===== src/rtl/multicycle_sequencer.sv =====
// Multicycle control sequencer: steps each instruction through FETCH/DECODE/EXEC/MEM/WB,
// drives datapath strobes from the current state, and traps on illegal opcodes or stalled memory.
module multicycle_sequencer #(
    parameter int unsigned MEM_TIMEOUT = 15
) (
    input  logic        clk,
    input  logic        reset,
    input  logic        start,
    input  logic        stop,
    output logic        imem_req,
    input  logic        imem_ack,
    input  logic [31:0] instr,
    output logic        dmem_req,
    output logic        dmem_we,
    input  logic        dmem_ack,
    input  logic        branch_taken,
    output logic        ir_load,
    output logic        pc_write,
    output logic [1:0]  pc_sel,
    output logic        reg_write,
    output logic [1:0]  wb_sel,
    output logic        alu_src,
    output logic        busy,
    output logic        illegal,
    output logic        timeout,
    output logic [2:0]  state,
    output logic [31:0] retired
);

    typedef enum logic [2:0] {
        S_IDLE   = 3'd0,
        S_FETCH  = 3'd1,
        S_DECODE = 3'd2,
        S_EXEC   = 3'd3,
        S_MEM    = 3'd4,
        S_WB     = 3'd5,
        S_TRAP   = 3'd6
    } state_t;

    localparam logic [6:0] OP_R     = 7'b0110011;
    localparam logic [6:0] OP_I     = 7'b0010011;
    localparam logic [6:0] OP_LOAD  = 7'b0000011;
    localparam logic [6:0] OP_STORE = 7'b0100011;
    localparam logic [6:0] OP_BR    = 7'b1100011;
    localparam logic [6:0] OP_LUI   = 7'b0110111;
    localparam logic [6:0] OP_AUIPC = 7'b0010111;
    localparam logic [6:0] OP_JAL   = 7'b1101111;
    localparam logic [6:0] OP_JALR  = 7'b1100111;

    // The wait counter holds the number of stalled request cycles already seen,
    // so the last permitted stall is MEM_TIMEOUT-1.
    localparam logic [7:0] WAIT_LAST = 8'(MEM_TIMEOUT - 1);

    state_t      r_state;
    logic [6:0]  r_opcode;
    logic [7:0]  r_wait;
    logic        r_illegal;
    logic        r_timeout;
    logic [31:0] r_retired;

    logic w_is_r, w_is_load, w_is_store, w_is_branch;
    logic w_is_lui, w_is_jal, w_is_jalr, w_is_mem, w_legal;
    logic w_unused;

    assign w_is_r      = (r_opcode == OP_R);
    assign w_is_load   = (r_opcode == OP_LOAD);
    assign w_is_store  = (r_opcode == OP_STORE);
    assign w_is_branch = (r_opcode == OP_BR);
    assign w_is_lui    = (r_opcode == OP_LUI);
    assign w_is_jal    = (r_opcode == OP_JAL);
    assign w_is_jalr   = (r_opcode == OP_JALR);
    assign w_is_mem    = w_is_load | w_is_store;
    assign w_legal     = w_is_r | (r_opcode == OP_I) | w_is_mem | w_is_branch |
                         w_is_lui | (r_opcode == OP_AUIPC) | w_is_jal | w_is_jalr;
    assign w_unused    = ^instr[31:7];

    assign state   = r_state;
    assign illegal = r_illegal;
    assign timeout = r_timeout;
    assign retired = r_retired;
    assign busy    = (r_state != S_IDLE) && (r_state != S_TRAP);

    // Acks reach the strobes only through the state gating below.
    always_comb begin
        imem_req  = 1'b0;
        ir_load   = 1'b0;
        dmem_req  = 1'b0;
        dmem_we   = 1'b0;
        pc_write  = 1'b0;
        pc_sel    = 2'b00;
        reg_write = 1'b0;
        wb_sel    = 2'b00;
        alu_src   = 1'b0;
        case (r_state)
            S_FETCH: begin
                imem_req = 1'b1;
                ir_load  = imem_ack;
            end
            S_EXEC: begin
                alu_src = ~(w_is_r | w_is_branch);
                if (w_is_branch) begin
                    pc_write = 1'b1;
                    pc_sel   = branch_taken ? 2'b01 : 2'b00;
                end
            end
            S_MEM: begin
                dmem_req = 1'b1;
                dmem_we  = w_is_store;
                alu_src  = 1'b1;
                pc_write = w_is_store & dmem_ack;
            end
            S_WB: begin
                reg_write = 1'b1;
                pc_write  = 1'b1;
                if (w_is_load)                  wb_sel = 2'b01;
                else if (w_is_jal || w_is_jalr) wb_sel = 2'b10;
                else if (w_is_lui)              wb_sel = 2'b11;
                if (w_is_jal)       pc_sel = 2'b01;
                else if (w_is_jalr) pc_sel = 2'b10;
            end
            default: ;
        endcase
    end

    always_ff @(posedge clk or posedge reset) begin
        if (reset) begin
            r_state   <= S_IDLE;
            r_opcode  <= 7'd0;
            r_wait    <= 8'd0;
            r_illegal <= 1'b0;
            r_timeout <= 1'b0;
            r_retired <= 32'd0;
        end else begin
            case (r_state)
                S_IDLE: begin
                    if (start) begin
                        r_state <= S_FETCH;
                        r_wait  <= 8'd0;
                    end
                end
                S_FETCH: begin
                    if (imem_ack) begin
                        r_opcode <= instr[6:0];
                        r_state  <= S_DECODE;
                    end else if (r_wait == WAIT_LAST) begin
                        r_state   <= S_TRAP;
                        r_timeout <= 1'b1;
                    end else begin
                        r_wait <= r_wait + 8'd1;
                    end
                end
                S_DECODE: begin
                    if (w_legal) begin
                        r_state <= S_EXEC;
                    end else begin
                        r_state   <= S_TRAP;
                        r_illegal <= 1'b1;
                    end
                end
                S_EXEC: begin
                    if (w_is_mem) begin
                        r_state <= S_MEM;
                        r_wait  <= 8'd0;
                    end else if (!w_is_branch) begin
                        r_state <= S_WB;
                    end
                end
                S_MEM: begin
                    if (dmem_ack) begin
                        if (w_is_load) r_state <= S_WB;
                    end else if (r_wait == WAIT_LAST) begin
                        r_state   <= S_TRAP;
                        r_timeout <= 1'b1;
                    end else begin
                        r_wait <= r_wait + 8'd1;
                    end
                end
                default: ;
            endcase
            // Every retiring state leaves through here; stop only matters on this cycle.
            if (pc_write) begin
                r_retired <= r_retired + 32'd1;
                r_state   <= stop ? S_IDLE : S_FETCH;
                r_wait    <= 8'd0;
            end
        end
    end

endmodule

===== config.mk =====
export PLATFORM = ihp-sg13g2
export DESIGN_NAME = multicycle_sequencer
export DESIGN_NICKNAME = d
export VERILOG_FILES = /design/src/rtl/multicycle_sequencer.sv
export SDC_FILE = /design/constraint.sdc
export NUM_CORES = 1
export LEC_CHECK = 0
export BUFFER_PORTS_ARGS = -buffer_cell sg13g2_buf_2
export CAP_MARGIN = 40
export CORE_MARGIN = 20
export CORE_UTILIZATION = 42
export DETAILED_ROUTE_END_ITERATION = 7
export PLACE_DENSITY_LB_ADDON = 0.05
export RECOVER_POWER = 50
export SYNTH_ARGS = -nofsm -noshare
export SYNTH_HDL_FRONTEND = slang
export SYNTH_SLANG_ARGS = --single-unit

===== constraint.sdc =====
create_clock -name clk -period 1.8 [get_ports clk]
set_input_delay 0.09 -clock clk [delete_from_list [all_inputs] [get_ports clk]]
set_output_delay 0.09 -clock clk [all_outputs]
set_load 0.02 [all_outputs]

**Yosys cells after proc, flatten, opt, wreduce, memory -nomap -nowiden**

Cells that the tools add are included.

- $add $sub $neg: 2
- $mul: 0
- Divide/modulo/power cells: 0
- Magnitude comparators: 0
- Eq/ne operators: 24
- Shift-type cells: 0
- Mux-type cells: 39
- Bitwise operators: 12
- Reductions and logical operators: 12

Operators with widths:

| kind | count |
|---|---|
| $mux W8 | 6 |
| $add A32 B1 Y32 const B | 1 |
| $pmux W8 S4 | 1 |
| $mux W3 | 9 |
| $eq A7 B6 Y1 const B | 3 |
| $eq A7 B7 Y1 const B | 3 |
| $ne A3 B3 Y1 const B | 5 |
| $pmux W3 S5 | 1 |
| $eq A7 B5 Y1 const B | 2 |
| $mux W1 | 12 |
| $mux W2 | 6 |
| $or A1 B1 Y1 | 9 |
| $add A8 B1 Y8 const B | 1 |
| $eq A8 B4 Y1 const B | 1 |
| $ne A4 B4 Y1 const B | 2 |
| $eq A7 B2 Y1 const B | 1 |
| $eq A3 B2 Y1 const B | 2 |
| $eq A3 B3 Y1 const B | 2 |
| $reduce_bool A6 Y1 | 1 |
| $reduce_and A5 Y1 | 1 |
| $reduce_bool A5 Y1 | 1 |
| $ne A2 B2 Y1 const B | 2 |
| $pmux W1 S2 | 2 |
| $pmux W2 S2 | 1 |
| other kinds (12) | 14 |

- Register bits after elaboration: 52
- Bits in latches: 0
- RAM bits: 0
- ROM bits: 0
- Input bits: 39
- Output and inout port bits: 49
- Logic and storage cells: 95
- Memories: 0

**Logic depth before layout (Yosys ltp)**

Gate-level depths: netlist of the first run.

- Depth after elaboration: 11
- Mapped depth: 10
- Mapped depth without buffers: 8

**Least setup slack after synthesis of the first run**

Ideal clock, no wire load.

- Path kind: register -> register
- From: reg r_state[2] (netlist: state[2])
- To: reg r_wait[3]
- Library setup time: 0.127 ns
- Arrival: 1.385 ns
- Required time: 1.673 ns
- Slack: 0.288 ns
- Stages on the path, launching flop included: 11
- Buffers on the path: 2
- Clock period less this slack: 1.512 ns
- Cell sequence: dfrbpq_1 buf_2 nand2b_1 nor2_1 nand2_1 inv_2 a221oi_1 buf_1 nand4_1 or3_1 a21oi_1

- Cells in the longest elaborated chain, start to end: 4
- Elaborated cells on any way between the ends: 14
- Those cells by class: 8 x eq/ne; 3 x mux; 3 x reduce/logical

RTL lines:

| element | line | text |
|---|---|---|
| start: declaration | 54 | `state_t r_state;` |
| start signal: assignment | 183 | `r_state <= stop ? S_IDLE : S_FETCH;` |
| $eq A3 B3 Y1, or another cell as far along | 94 | `case (r_state)` |
| $pmux W1 S3 | 94 |  |
| $ne A3 B3 Y1 (no line) or $reduce_bool A5 Y1 (tied branches) | -- |  |
| $reduce_and A5 Y1 (no line) | -- |  |
| end signal: assignment | 149 | `r_wait <= r_wait + 8'd1;` |
| end signal: assignment | 175 | `r_wait <= r_wait + 8'd1;` |
| end: declaration | 56 | `logic [7:0] r_wait;` |

Parallel ways exist; a longest one is shown, timed or not.
A chain may end at the register's enable or synchronous reset.

**Worst setup path after layout of the first run**

- From: reg r_state[2] (netlist: state[2])
- To: reg r_wait[6]

The elaborated chain is that of the path after synthesis.

==> results.toml, run 1 <==
[run_status]
status = "finished clean"

[routing]
wl_metal4_um = 130
avgViaCountPerCell = 5.94
dr.pass1.iters = 4
drt_wl_total_mm = 9.73
vias = 2303
metal3_length_mm = 4.50
metal2_length_mm = 5.10
wl_per_cell_um = 25.1
drcViolationCount = 0
first_iter_violations = 133
postRouteAntennaNets = 0

[synth]
synth_top_area_share_pct = 50.2
yosysMostFrequentCell = "dfrbpq_1"
yosysTopAreaCell = "dfrbpq_1"
synthCells = 295
synthTopCellsByCount = "52 x dfrbpq_1, 26 x xnor2_1, 24 x nand3_1"
ys.flop_type = "dfrbpq_1"
synth_cell_type_count = 33
ys_ff_latch = 52
syn_area_per_cell_um2 = 17.2
synth_nets = 334
yosysWarnings = 1
netlist_area_mm2 = 0.00507
yosysSeqAreaShare_pct = 50.2
synth_area_leaders = "dfrbpq_1 50%, xnor2_1 7.4%, nand3_1 4.3%"

[sta]
hold_viol_final = 0
slew_headroom_pct = 87.1
setup_tns_ns = 0
setup-violations-final = 0
slew_violations = 0
min_period_ns = 1.60
drv_fanout = 0
max_freq_ghz = 0.625
timing.final.crit_share_pct = 88.8
tightestPinTransition_ns = 0.323
rsz0062_at_grt = "false"
fin_skew_ns = 0.00884

[hold_path]
hp-class = "primary input to flop"
min_delay_path_depth = 2

[layout]
antennaDiodeCount = 0
finalCoreUtilization_pct = 50.4
layout-drive-gt1-share_pct = 12.9
fin_nets = 425
areaGrowthSynthToFinish_pct = 15.1

[clock_network]
tritoncts = "built"
cts_made_buffers = 9
cts_resized = 0
cts_buffer_depth = 2
cts-root-buf = "buf_4"
path_clk_slew_ns = 0.06
clock_latency_ns = 0.23
cts.sink_count = 52
cts_max_level = 3

[floorplan]
fp-row-count = 28
die_y_um = 150
num_io_pins = 88
taps = 0
initial_core_util_pct = 43.8
die_x_um = 150
die-area_mm2 = 0.0225
core_area_mm2 = 0.0116

[worst_setup_path]
crit_path_end = "r_wait[6]"
cp.required_ns = 1.90
start_kind = "flop"
reg2reg_from = "state[2]"
r2r_slack_ns = 0.20
arrival_ns = 1.70
crit_start = "state[2]"
worst-path-max-fanout = 8
end_kind = "flop"
r2r_cells = 8
r2r_end = "r_wait[6]"
crit_type = "flop to flop"

[grt]
antenna_found_initial = 0
grt_max_degree = 9
grt_pass1_vias = 2503
globalRouteOverflowTotal = 0
grt_use_total_pct = 6.21
grt_pass1_wl_mm = 15.5

[power_and_ir_drop]
p_int_w = 0.00247
clkPwrFrac_pct = 12.7
peakVddDrop_mv = 7.91
pwr-share-seq_pct = 55.9
power.share.switching_pct = 29.8
power_density_mw_per_mm2 = 604
p_leak_nw = 380
power_frac_comb_pct = 31.4
p_sw_w = 0.00105

[placed_design]
io_buffers = 62
place.gp.congestion = 0.505
dp_hpwl_mm = 7.63

[flow_run]
maxCapViolations = 0
## cells by family after synthesis
group / Yosys count / share of synthesized area, %
muxes: 8 / 2.86
xor gates and xnor gates: 32 / 9.15
and+or+nand+nor: 136 / 25.7
buffers and inverters: 25 / 3.93
AOI/OAI and AO/OA: 42 / 8.11
DFF: 52 / 50.2
## layout by cell type (no fill, tap or decap), types with 14 or more instances in the layout
master    instances
a21oi_1          16
buf_1            55
buf_2            33
dfrbpq_1         52
inv_1            18
nand2_1          23
nand3_1          24
nand4_1          14
o21ai_1          16
xnor2_1          26
## critical path, cell delays in order, from the launching register on
cell,delay (ns)
dfrbpq_1,0.25
nor2b_1,0.22
a22oi_1,0.09
o21ai_1,0.22
buf_4,0.19
nor2_1,0.08
buf_1,0.16
or3_1,0.17
a21oi_1,0.07
## cell type report
cell class,count,area (um2)
Fill cell,697,5740
Sequential cell,52,2550
Multi-Input combinational cell,218,2330
Timing Repair Buffer,90,729
Clock buffer,9,131
Inverter,15,83.5
Clock inverter,4,21.8
## state kept, by name, summed over array words and instances, names as in the netlist
| signal | count |
|---|---|
| retired | 32 |
| r_wait | 8 |
| r_opcode | 7 |
| state | 3 |
| illegal | 1 |
| timeout | 1 |
## worst min path at each step
stage,start,endpoint
2_1_floorplan,stop,state[0]
3_3_place_gp,stop,state[0]
3_5_place_dp,stop,state[0]
4_1_cts,instr[5],r_opcode[5]
5_1_grt,instr[5],r_opcode[5]
6_report,instr[5],r_opcode[5]
## per-layer routing
metal | part of all wire (%) | track usage [%] | vias up
Metal2 | 52 | 15.0 | 1019
Metal4 | 1.3 | 0 | 0
Metal1 | - | - | 1263
Metal3 | 46 | 10.3 | 21
Metal5 | 0 | 0 | -
## power by group through the flow
| stage | Clock, W | Combinational (W) | Sequential (W) |
|---|---|---|---|
| final | 0.000447 | 0.00111 | 0.00197 |
| after floorplan | 0 | 0.000729 | 0.00201 |
| after global routing | 0.000513 | 0.00124 | 0.00199 |
| after detailed placement | 0 | 0.00111 | 0.00200 |
| after CTS | 0.000469 | 0.00112 | 0.00198 |
| after global placement | 0 | 0.00111 | 0.00199 |
## per-stage QoR
stage | std cells | setup slack [ns] | power, W | area, um2 | hold WS, ns
2_1_floorplan | 295 | 0.288 | 0.00274 | 5070 | 0.171
3_3_place_gp | 374 | 0.219 | 0.00311 | 5720 | 0.252
3_5_place_dp | 374 | 0.199 | 0.00311 | 5720 | 0.248
4_1_cts | 388 | 0.180 | 0.00357 | 5890 | 0.0251
5_1_grt | 388 | 0.0286 | 0.00374 | 5840 | 0.0125
6_report | 388 | 0.201 | 0.00353 | 5840 | 0.0396
## timing repair
item | 4_1_cts | 5_1_grt
endpoints found under the hold margin | 1 | 0
hold buffers | 1 | 0
setup buffers | 0 | 0
No activity file was read; power rests on OpenSTA's default activity.
==> inputs of run 2 (changes only) <==
--- a/config.mk
+++ b/config.mk
@@ -8,7 +8,7 @@
 export BUFFER_PORTS_ARGS = -buffer_cell sg13g2_buf_2
 export CAP_MARGIN = 40
 export CORE_MARGIN = 20
-export CORE_UTILIZATION = 42
+export CORE_UTILIZATION = 53
 export DETAILED_ROUTE_END_ITERATION = 7
 export PLACE_DENSITY_LB_ADDON = 0.05
 export RECOVER_POWER = 50
==> results.toml, run 2 (synthesis results as in run 1) <==
[clock_network]
hold_buffers = 1
cts.sink_count = 52
cts-root-buf = "buf_4"
clock_latency_ns = 0.24
cts_made_buffers = 9
cts_resized = 0
path_clk_slew_ns = 0.05
cts_setup_buffers = 0
cts_buffer_depth = 2
tritoncts = "built"
cts_max_level = 3

[placed_design]
dp_hpwl_mm = 7.56
place.gp.congestion = 0.530
dp_worst_setup_slack_ns = 0.206
io_buffers = 62
dp.cells = 377

[worst_setup_path]
worst-path-max-fanout = 8
arrival_ns = 1.72
r2r_slack_ns = 0.20
slowest_delay_ns = 0.25
cp_cell_sequence = "nor2b_1, a22oi_1, o21ai_1, and4_1, buf_1, nand4_1, xnor2_1"
cp.required_ns = 1.92
end_kind = "flop"
crit_buf_inv = 1
crit_family = "simple AND/OR/NAND/NOR gates"
start_kind = "flop"
crit_type = "flop to flop"
cp_slowest_cell = "nor2b_1"

[routing]
drcViolationCount = 0
first_iter_violations = 137
dr.pass1.iters = 4
wl_per_cell_um = 23.8
drt_wl_total_mm = 9.32
avgViaCountPerCell = 5.98
postRouteAntennaNets = 0
vias = 2338

[sta]
hold_viol_final = 0
rsz0062_at_grt = "false"
slew_violations = 0
setup-violations-final = 0
timing.final.crit_share_pct = 89.1
min_period_ns = 1.60
fin_hold_ws_ns = 0.0390
setup_ws_ns = 0.196
max_freq_ghz = 0.623
drv_fanout = 0
slew_headroom_pct = 83.8
setup_tns_ns = 0
fin_skew_ns = 0.00935
tightestPinTransition_ns = 0.406

[layout]
layoutNonFillerInstCount = 391
fill_cells = 512
largest_reg_flops = 32
layout_common_cells = "52 x dfrbpq_1, 52 x buf_1, 40 x buf_2"
antennaDiodeCount = 0
areaGrowthSynthToFinish_pct = 15.6
layout-drive-gt1-share_pct = 14.3
fin_nets = 428

[power_and_ir_drop]
power_density_mw_per_mm2 = 597
pwr-share-seq_pct = 56.4
peakVddDrop_mv = 4.56
power.share.switching_pct = 29.3
clkPwrFrac_pct = 12.3
p_sw_w = 0.00103
power_w = 0.00350
p_leak_nw = 231
p_int_w = 0.00248
power_frac_comb_pct = 31.3

[grt]
globalRouteOverflowTotal = 0
grt_use_total_pct = 6.91
grt_pass1_wl_mm = 14.9
antenna_found_initial = 0
grt_max_degree = 9
grt_pass1_vias = 2440

[floorplan]
die_y_um = 138
num_io_pins = 88
die_x_um = 138
fp-row-count = 25
initial_core_util_pct = 55.1
taps = 0
die-area_mm2 = 0.0190
core_area_mm2 = 0.00921

[run_status]
status = "finished clean"

[flow_run]
maxCapViolations = 0

[hold_path]
hp-class = "primary input to flop"
[run 2: cell types whose count changed in the layout (fill, tap and decap cells not counted), sizes merged]
cell  previous run  this run
buf             98       101
[run 2: cell type report]
class | count | area (um2) | area share, %
sequential | 52 | 2550 | 43.4
multi-input combinational | 218 | 2330 | 39.7
timing repair buffer | 93 | 757 | 12.9
clock buffer | 9 | 131 | 2.23
inverter | 15 | 83.5 | 1.42
clock inverter | 4 | 21.8 | 0.371
[run 2: power by group through the flow]
stage | sequential, W | clock (W) | combinational, W
floorplan | 0.00201 | 0 | 0.000729
global route | 0.00199 | 0.000481 | 0.00122
global placement | 0.00200 | 0 | 0.00109
CTS | 0.00197 | 0.000445 | 0.00110
detailed placement | 0.00200 | 0 | 0.00110
finish | 0.00198 | 0.000432 | 0.00109
[run 2: path summary, 6_finish.rpt]
check,from,end,depth (start not counted)
worst min-delay path,instr[5],r_opcode[5],2
worst max-delay path,state[0],retired[18],7
max in group asynchronous,reset,retired[28],4
worst min register to register,retired[31],retired[31],1
min in group asynchronous,reset,retired[6],2
worst max register to register,state[0],retired[18],7
[run 2: routing by layer]
layer	wire length [um]	global-route usage, %	vias up
Metal5	0	0	-
Metal4	97	0	0
Metal2	5010	17.1	1051
Metal3	4220	11.2	22
Metal1	-	-	1265
[run 2: through the flow]
| step | instance area [um2] | utilization (%) |
|---|---|---|
| 3_5_place_dp | 5740 | 62.4 |
| 5_1_grt | 5870 | 63.7 |
| 4_1_cts | 5910 | 64.2 |
| 2_1_floorplan | 5070 | - |
| 3_3_place_gp | 5740 | 62.4 |
| 6_report | 5870 | 63.7 |
==> inputs of run 3 (changes only) <==
==> constraint.sdc (replaced) <==
create_clock -name clk -period 1.8 [get_ports clk]
set_input_delay 0.09 -clock clk [delete_from_list [all_inputs] [get_ports clk]]
set_output_delay 0.09 -clock clk [all_outputs]
set_load 0.005 [all_outputs]
==> results.toml, run 3 (synthesis results as in run 1) <==
[placed_design]
io_buffers = 62
dp_hpwl_mm = 7.49
place.gp.congestion = 0.534

[sta]
min_period_ns = 1.57
setup-violations-final = 0
slew_headroom_pct = 88.1
max_freq_ghz = 0.638
rsz0062_at_grt = "false"
hold_viol_final = 0
tightestPinTransition_ns = 0.299
fin_skew_ns = 0.00869
drv_fanout = 0
setup_tns_ns = 0
slew_violations = 0
fin_hold_ws_ns = 0.0395
timing.final.crit_share_pct = 87.1

[grt]
gr-usage-metal2_pct = 17.8
grt_max_degree = 9
grt_use_total_pct = 7.01
globalRouteOverflowTotal = 0
gr-usage-metal3_pct = 11.1
grt_pass1_wl_mm = 15.4
use_metal4_pct = 0
grt_pass1_vias = 2457
antenna_found_initial = 0
busiest_layer = "Metal2"

[layout]
largest_reg_flops = 32
final_common_cell = "buf_1"
antennaDiodeCount = 0
areaGrowthSynthToFinish_pct = 15.3
layout_common_cells = "61 x buf_1, 52 x dfrbpq_1, 31 x buf_2"
fin_nets = 428
layout-drive-gt1-share_pct = 12.0

[clock_network]
cts_buffer_depth = 2
cts.sink_count = 52
path_clk_slew_ns = 0.05
clock_latency_ns = 0.24
cts-root-buf = "buf_4"
cts_max_level = 3
tritoncts = "built"
cts_made_buffers = 9

[worst_setup_path]
worst-path-max-fanout = 7
start_kind = "flop"
arrival_ns = 1.67
crit_type = "flop to flop"
cp.required_ns = 1.90
end_kind = "flop"

[power_and_ir_drop]
peakVddDrop_mv = 8.46
p_leak_nw = 235
power_w = 0.00343
power_density_mw_per_mm2 = 586

[floorplan]
num_io_pins = 88
die_y_um = 138
die-area_mm2 = 0.0190
taps = 0
fp-row-count = 25
die_x_um = 138
core_area_mm2 = 0.00921
initial_core_util_pct = 55.1

[routing]
dr.pass1.iters = 4
postRouteAntennaNets = 0
first_iter_violations = 142
avgViaCountPerCell = 6.07
drcViolationCount = 0
drt_wl_total_mm = 9.40
vias = 2374
wl_per_cell_um = 24.0

[hold_path]
hp-class = "primary input to flop"

[run_status]
status = "finished clean"

[flow_run]
maxCapViolations = 0
-- run 3: worst max-delay path, cell delays in order, from the launching register on --
cell and delay (ns):
dfrbpq_1 0.24, nor2b_1 0.21, a22oi_1 0.10, o21ai_1 0.22, buf_2 0.18, nor2_1 0.11
buf_2 0.13, or3_1 0.16, a21oi_1 0.08
-- run 3: where the power goes --
part           total (W)  switching, W  internal [W]
sequential       0.00197      0.000148       0.00182
clock           0.000429      0.000238      0.000191
combinational    0.00103      0.000567      0.000461
total            0.00343      0.000953       0.00247
-- run 3: worst paths after layout --
path / from / endpoint / slack [ns] / cells after the start
setup / recovery: state[2] / r_wait[1] / 0.23 / 8
hold / removal: instr[3] / r_opcode[3] / 0.04 / 2
setup reg to reg: state[2] / r_wait[1] / 0.23 / 8
hold reg to reg: retired[31] / retired[31] / 0.29 / 1
max in group asynchronous: reset / retired[31] / 1.01 / 5
min in group asynchronous: reset / timeout / 0.21 / 2
-- run 3: per-stage QoR --
| stage | instance area, um2 | setup slack [ns] | util [%] | instances |
|---|---|---|---|---|
| final | 5850 | 0.231 | 63.5 | 391 |
| after CTS | 5900 | 0.224 | 64.1 | 390 |
| after floorplan | 5070 | 0.340 | - | 295 |
| after global routing | 5850 | 0.0529 | 63.5 | 391 |
| after global placement | 5750 | 0.264 | 62.4 | 377 |
| after detailed placement | 5750 | 0.252 | 62.4 | 377 |
-- run 3: cell type report --
cell class	count	area (um2)
timing repair buffer	93	740
clock inverter	4	21.8
multi-input combinational	218	2330
inverter	15	83.5
fill	495	3360
sequential	52	2550
clock buffer	9	131
-- run 3: timing repair --
item | in CTS | in global routing
hold buffers | 0 | 1
setup buffers | 0 | 0
endpoints found under the hold margin | 0 | 1
gates resized for setup | 0 | 0
-- run 3: metal layers --
| metal | up-vias | wire, um | share of wire, % |
|---|---|---|---|
| Metal2 | 1079 | 5100 | 54 |
| Metal5 | - | 0 | 0 |
| Metal4 | 0 | 114 | 1.2 |
| Metal1 | 1262 | - | - |
| Metal3 | 33 | 4190 | 45 |
